[config.mk]
export PLATFORM = asap7
export DESIGN_NAME = pf_ddr4_c0_ddrphy_blk_iod_rx_bitslip_align
export DESIGN_NICKNAME = d
export VERILOG_FILES = /design/src/rtl/pf_ddr4_c0_ddrphy_blk_iod_rx_bitslip_align.sv
export SDC_FILE = /design/constraint.sdc
export NUM_CORES = 1
export LEC_CHECK = 0
export BUFFER_PORTS_ARGS = -buffer_cell BUFx4_ASAP7_75t_R
export CAP_MARGIN = 20
export CORE_MARGIN = 3
export CORE_UTILIZATION = 55
export CORNER = TC
export DETAILED_ROUTE_END_ITERATION = 8
export GPL_ROUTABILITY_DRIVEN = 0
export PLACE_DENSITY = 0.78
export SYNTH_ARGS = -nofsm -noshare
export SYNTH_HDL_FRONTEND = slang
export SYNTH_SLANG_ARGS = --single-unit
[constraint.sdc]
# times in ps, capacitances in fF
create_clock -name FAB_CLK -period 340 [get_ports FAB_CLK]
set_input_delay 34 -clock FAB_CLK [delete_from_list [all_inputs] [get_ports FAB_CLK]]
set_output_delay 34 -clock FAB_CLK [all_outputs]
set_load 5 [all_outputs]
[src/rtl/pf_ddr4_c0_ddrphy_blk_iod_rx_bitslip_align.sv]
// Receive word aligner for a 4:1 IOD lane: slips the deserializer until the training pattern is seen MATCH_COUNT times in a row.
// RX_DATA_OUT is RX_DATA_IN delayed one cycle; status and slip pulse are registered.
module pf_ddr4_c0_ddrphy_blk_iod_rx_bitslip_align #(
  parameter logic [3:0]  TRAIN_PATTERN = 4'b0011,
  parameter int unsigned MATCH_COUNT   = 8,
  parameter int unsigned SLIP_WAIT     = 4,
  parameter int unsigned MAX_SLIPS     = 3
) (
  input  logic       FAB_CLK,
  input  logic       RX_SYNC_RST,
  input  logic       ALIGN_START,
  input  logic [3:0] RX_DATA_IN,
  output logic       RX_BIT_SLIP,
  output logic       LOCKED,
  output logic       ALIGN_DONE,
  output logic       ALIGN_FAIL,
  output logic [2:0] SLIP_CNT,
  output logic [3:0] RX_DATA_OUT,
  output logic       RX_DATA_VALID
);

  localparam logic [2:0] ST_IDLE  = 3'd0;
  localparam logic [2:0] ST_CHECK = 3'd1;
  localparam logic [2:0] ST_SLIP  = 3'd2;
  localparam logic [2:0] ST_WAIT  = 3'd3;
  localparam logic [2:0] ST_LOCK  = 3'd4;
  localparam logic [2:0] ST_FAIL  = 3'd5;

  localparam logic [7:0] MATCH_TGT = 8'(MATCH_COUNT);
  localparam logic [3:0] WAIT_LD   = 4'(SLIP_WAIT);
  localparam logic [2:0] SLIP_MAX  = 3'(MAX_SLIPS);

  logic [2:0] state, state_nxt;
  logic [7:0] match_cnt, match_nxt, match_inc;
  logic [3:0] wait_cnt, wait_nxt;
  logic [2:0] slip_cnt, slip_nxt;
  logic       bit_slip_nxt;
  logic       locked, locked_nxt;
  logic       done, done_nxt;
  logic       fail, fail_nxt;
  logic [3:0] data_q;

  assign match_inc = 8'(match_cnt + 8'd1);

  always_comb begin
    state_nxt    = state;
    match_nxt    = match_cnt;
    wait_nxt     = wait_cnt;
    slip_nxt     = slip_cnt;
    bit_slip_nxt = 1'b0;
    locked_nxt   = locked;
    done_nxt     = 1'b0;
    fail_nxt     = fail;

    // A start request overrides whatever the FSM would otherwise do this cycle.
    if (ALIGN_START) begin
      state_nxt  = ST_CHECK;
      match_nxt  = 8'd0;
      slip_nxt   = 3'd0;
      locked_nxt = 1'b0;
      fail_nxt   = 1'b0;
    end else begin
      case (state)
        ST_IDLE: begin
          state_nxt = ST_IDLE;
        end
        ST_CHECK: begin
          if (RX_DATA_IN == TRAIN_PATTERN) begin
            match_nxt = match_inc;
            if (match_inc == MATCH_TGT) begin
              state_nxt  = ST_LOCK;
              locked_nxt = 1'b1;
              done_nxt   = 1'b1;
            end
          end else begin
            match_nxt = 8'd0;
            if (slip_cnt < SLIP_MAX) begin
              state_nxt    = ST_SLIP;
              bit_slip_nxt = 1'b1;
              slip_nxt     = (slip_cnt == 3'd7) ? 3'd7 : 3'(slip_cnt + 3'd1);
            end else begin
              state_nxt = ST_FAIL;
              fail_nxt  = 1'b1;
            end
          end
        end
        ST_SLIP: begin
          wait_nxt  = WAIT_LD;
          state_nxt = ST_WAIT;
        end
        ST_WAIT: begin
          // Data is ignored here while the IOD settles on the new boundary.
          if (wait_cnt <= 4'd1) begin
            wait_nxt  = 4'd0;
            match_nxt = 8'd0;
            state_nxt = ST_CHECK;
          end else begin
            wait_nxt = 4'(wait_cnt - 4'd1);
          end
        end
        ST_LOCK: begin
          state_nxt = ST_LOCK;
        end
        ST_FAIL: begin
          state_nxt = ST_FAIL;
        end
        default: begin
          state_nxt = ST_IDLE;
        end
      endcase
    end
  end

  always_ff @(posedge FAB_CLK) begin
    if (RX_SYNC_RST) begin
      state       <= ST_IDLE;
      match_cnt   <= 8'd0;
      wait_cnt    <= 4'd0;
      slip_cnt    <= 3'd0;
      RX_BIT_SLIP <= 1'b0;
      locked      <= 1'b0;
      done        <= 1'b0;
      fail        <= 1'b0;
      data_q      <= 4'd0;
    end else begin
      state       <= state_nxt;
      match_cnt   <= match_nxt;
      wait_cnt    <= wait_nxt;
      slip_cnt    <= slip_nxt;
      RX_BIT_SLIP <= bit_slip_nxt;
      locked      <= locked_nxt;
      done        <= done_nxt;
      fail        <= fail_nxt;
      data_q      <= RX_DATA_IN;
    end
  end

  assign LOCKED        = locked;
  assign ALIGN_DONE    = done;
  assign ALIGN_FAIL    = fail;
  assign SLIP_CNT      = slip_cnt;
  assign RX_DATA_OUT   = data_q;
  assign RX_DATA_VALID = locked;

endmodule

# Word level (Yosys, flattened, before mapping)
# Index checks and enable logic that the tools add are counted.
totals:
  output_inout_bits: 12
  ff_bits: 26
  elab_cells: 57
classes:
  eq_ne: 12
  add_sub_neg: 3
  n_lt_le_gt_ge: 2
  n_bitwise: 4
  muxes: 14
  reduce_logical: 12
ops:
  columns: ["op", "n"]
  rows:
  - ["2-to-1 mux 8 bit", 2]
  - ["one-hot mux 8 bit (2 select lines)", 1]
  - ["2-to-1 mux 3 bit", 5]
  - ["one-hot mux 3 bit (5 select lines)", 1]
  - ["equality test 3 bit (second input constant)", 3]
  - ["AND reduction 3 bit", 3]
  - ["adder 8 x 1 -> 8 bit (second input constant)", 1]
  - ["equality test 8 x 4 -> 1 bit (second input constant)", 1]
  - ["one-hot mux 4 bit (2 select lines)", 1]
  - ["AND reduction 2 bit", 4]
  - ["OR reduction 4 bit", 2]
  - ["equality test 3 x 2 -> 1 bit (second input constant)", 2]
  - ["!= test 3 bit (second input constant)", 2]
  - ["equality test 4 x 2 -> 1 bit (second input constant)", 1]
  - ["<= comparator 4 x 1 -> 1 bit (second input constant)", 1]
  - ["2-to-1 mux 4 bit", 1]
  - ["!= test 4 bit (second input constant)", 1]
  - ["NOT 1 bit", 4]
  - ["nonzero test 2 bit", 2]
  - ["subtractor 4 x 1 -> 4 bit (second input constant)", 1]
  - ["adder 3 x 1 -> 3 bit (second input constant)", 1]
  - ["equality test 3 x 1 -> 1 bit (second input constant)", 1]
  - ["< comparator 3 x 2 -> 1 bit (second input constant)", 1]
  - ["2-to-1 mux 1 bit", 3]
  - ["other kinds (2)", 2]

# Depth between registers and ports, before layout
depth:
  word_depth: 6
  ltp_mapped: 6
  depth_no_buf: 4

# Least setup slack after synthesis
# OpenSTA, ideal clock, no wires.
synth_timing:
  path_type: "register -> register"
  from: "register state[1]"
  to: "register state[0]"
  arrival_time_ps: 203.8
  path_slack_ps: 116.2
  t_required_ps: 320.0
  synth_period_minus_slack_ps: 223.8
  path_stages_with_launch: 6
  n_path_buf: 1
  path_cell_list: "DFFHQNx1 INVx1 OR5x1 BUFx3 NOR2x1 OA31x2"
synth_via:
  elab_chain_len: 3
  elab_cells_between_ends: 10
synth_lines:
  columns: ["element", "line_no", "source"]
  rows:
  - ["start, declared", "33", "logic [2:0] state, state_nxt;"]
  - ["start signal, assigned", "126", "state <= state_nxt;"]
  - ["equality test 3 bit (tied with other cells)", "63", "case (state)"]
  - ["one-hot mux 3 bit (5 select lines) (tied with other cells)", "63", null]
  - ["2-to-1 mux 1 bit or AND reduction 2 bit (tied branches)", null, null]
# Parallel ways exist; a longest one is shown, timed or not.
# A chain may end at the register's enable or synchronous reset.

# Final worst setup path
layout_timing:
  from: "register state[2]"
  to: "register match_cnt[4]"
layout_via:
  elab_chain_len: 3
  elab_cells_between_ends: 6
layout_lines:
  columns: ["element", "line_no", "source"]
  rows:
  - ["equality test 3 x 2 -> 1 bit or equality test 3 x 1 -> 1 bit (tied branches)", "63", null]
  - ["!= test 2 bit (no source line) or nonzero test 2 bit (tied branches)", null, null]
  - ["AND reduction 2 bit (no source line)", null, null]
  - ["end signal, assigned", "127", "match_cnt <= match_nxt;"]
  - ["end, declared", "34", "logic [7:0] match_cnt, match_nxt, match_inc;"]
# Parallel ways exist; a longest one is shown, timed or not.

==> run_results.csv <==
group,metric,value,unit
synth,ys_warn_count,1,
synth,synth_top_area_cell,"DFFHQNx1",
synth,synth.area.top_cells,"DFFHQNx1 40%, AND2x2 5.6%, OAI21x1 5.6%",
detailed_routing,wire_per_inst,1.78,um
synth,yosys.area_share.xor_xnor,0,%
die,io_pins,19,
placed_design,pre_cts_ws,86.3,ps
detailed_routing,drt_iter0_drc,27,
setup_path,rr_worst_depth,4,
die,dieHeight,11.9,um
setup_path,r2r_end,"match_cnt[4]",
grt,track_usage,3.14,%
timing,rsz0062_at_grt,"no",
hold_path,hp-class,"input port to register",
synth,yosys.area_share.simple,27.4,%
clocking,clockBufferDepth,2,
clocking,clock-sinks,26,
setup_path,crit_type,"register to register",
status,status,"complete, no violations",
timing,fin_tns_setup,0,ps
setup_path,crit_start,"state[2]",
pwr,pwr_density_cell,7020,nW/um^2
timing,fin_crit,254,ps
timing,tightest_slew,90.8,ps
synth,syn_inst,145,
detailed_routing,post_drt_via_cell_ratio,6.53,
synth,synth_async_sr_flop_share,0,%
setup_path,worst-path-stages,4,
clocking,numCtsBuffers,3,
synth,yosysMostFrequentCell,"DFFHQNx1",
synth,synthDistinctLibCells,27,
synth,synth_top_area_share,40.2,%
die,die_x,11.9,um
detailed_routing,ant_nets,0,
setup_path,cp_top_family,"flip-flops",
setup_path,reg2reg_slack,86,ps
synth,synth_sequential_area_ratio,40.2,%
clocking,h-tree-depth,1,
finish,fin_nets,172,
die,die_area,141,sq um
synth,syn_nets,152,
setup_path,r2r_start,"state[2]",
finish,drive_above_1_share,32.9,%
timing,worst_slack,85.8,ps
synth,avgSynthCellArea,0.130,sq um
timing,fin_skew,4.32,ps
die,initial_core_util,59.9,%
clocking,cts_root_buf,"BUFx2",
detailed_routing,detail_route.drc_violations,0,
placed_design,place_area,21.5,sq um
grt,grt_max_degree,16,
setup_path,critPathRequiredTime,385,ps
pwr,ir_worst_vdd,4370,uV
finish,syn2layout_area_growth,16.1,%
finish,final_util,69.5,%
placed_design,portBuffers,18,
synth,synthTopCellsByCount,"26 x DFFHQNx1, 23 x INVx1, 12 x AND2x2, 11 x AND3x1, 11 x AO21x1",
finish,diodes,0,
placed_design,hpwl,299,um
clocking,clk_latency,51,ps
timing,hold_viol_final,0,
clocking,cts_tree,"built",
synth,synth_comb_area_leader,"simple AND/OR/NAND/NOR gates",
flow_run,drv_cap,0,
setup_path,max_stage_delay,89,ps
timing,report.final.slew_viol_count,0,
setup_path,critPathSlowestCell,"DFFHQNx1",
timing,slew_headroom,71.6,%
grt,gr-total-overflow,0,
timing,period_share,74.8,%
synth,ys.flop_type,"DFFHQNx1",
setup_path,path_cells,"INVx1 -> OR5x1 -> OAI21x1 -> OA211x2",
setup_path,crit_buf_inv,1,
setup_path,critPathMaxFanout,9,
setup_path,timing.critical_path.to,"match_cnt[4]",
die,fp.coreArea,31.5,sq um
pwr,p_leak,19.8,nW
setup_path,critPathCaptureType,"register",
setup_path,crit_arrival,299,ps
synth,synth_compound_area_share,24.8,%
synth,synthAdderAreaFrac,0,%
detailed_routing,vias,1333,
finish,design_area,21.9,sq um
synth,synth_area,18.9,sq um
timing,setup_viol_count_final,0,
clocking,clk_pin_slew,46,ps
detailed_routing,routed_wl,363,um
synth,ys_ff_latch,26,
die,rows,20,
setup_path,startpoint_type,"register",
timing,fmax,3930,MHz
detailed_routing,firstDrtPassIters,2,
clocking,cts_setup_buffers,0,
grt,grt_pass1_wl,568,um
grt,first_global_vias,1259,
[timing repair]
item                                   CTS  global route
hold buffers                             1             0
endpoints found under the hold margin    1             0
gates resized for setup                  0             0
[where the power goes]
part | switching (W) | internal, W | total [W]
Combinational | 0.00000987 | 0.00000877 | 0.0000187
Sequential | 0.00000133 | 0.0000909 | 0.0000923
Clock | 0.0000283 | 0.0000145 | 0.0000428
Total | 0.0000395 | 0.000114 | 0.000154
[worst min path at each step]
stage                       start        endpoint  slack, ps  cells past startpoint
finish              RX_DATA_IN[3]  RX_DATA_OUT[3]          3                      2
global route        RX_DATA_IN[3]  RX_DATA_OUT[3]          1                      2
CTS                 RX_DATA_IN[3]  RX_DATA_OUT[3]          3                      2
detailed placement    SLIP_CNT[1]     SLIP_CNT[1]         54                      1
global placement      SLIP_CNT[1]     SLIP_CNT[1]         54                      1
floorplan             RX_SYNC_RST     wait_cnt[2]         30                      1
[per-stage QoR]
| stage | hold WS [ps] | instances | power (W) |
|---|---|---|---|
| 6_report | 3.15 | 204 | 0.000154 |
| 3_3_place_gp | 53.6 | 199 | 0.000115 |
| 5_1_grt | 1.13 | 204 | 0.000156 |
| 4_1_cts | 3.39 | 204 | 0.000153 |
| 3_5_place_dp | 53.8 | 199 | 0.000115 |
| 2_1_floorplan | 29.7 | 145 | 0.000109 |
[logic make-up (layout without fill, tap and decap cells)]
group	count (synthesis)	after routing
compound gates	38	38
buf+inv	28	47
flops	26	26
simple gates	53	53
[layout make-up]
class	count	area (sq um)
tap	40	1.17
multi-input combinational	91	9.84
sequential	26	7.58
inverter	24	1.06
clock buffer	4	0.335
timing repair buffer	19	1.91
fill	177	9.59
[metal layers]
layer / part of all wire (%) / vias to the layer above / routed length [um] / track usage [%]
M1: - / 541 / - / -
M2: 37 / 717 / 134 / 6.00
M3: 48 / 62 / 175 / 6.37
M4: 10 / 13 / 38 / 1.82
M5: 4.1 / 0 / 15 / 1.08
M6: 0 / 0 / 0 / 0
M7: 0 / - / 0 / 0
[flip-flops by register name (all words and copies together), names as in the netlist]
signal       cells
state            3
SLIP_CNT         3
ALIGN_FAIL       1
RX_DATA_OUT      4
match_cnt        8
LOCKED           1
RX_BIT_SLIP      1
wait_cnt         4
ALIGN_DONE       1
[layout by cell type, fill, tap and decap left out, types with 2 or more instances in the layout]
master,instances
DFFHQNx1,26
OR5x1,3
INVx1,23
AND4x1,4
AO31x2,2
NOR2x1,6
OA211x2,7
BUFx2,4
NAND2x1,4
BUFx4,18
OR2x2,3
OA21x2,2
AND2x2,12
OR4x1,2
AO32x1,2
OR3x1,5
AND3x1,11
AO21x1,11
OA31x2,3
OAI21x1,9
Note: power is estimated with default switching activity, not from simulation.
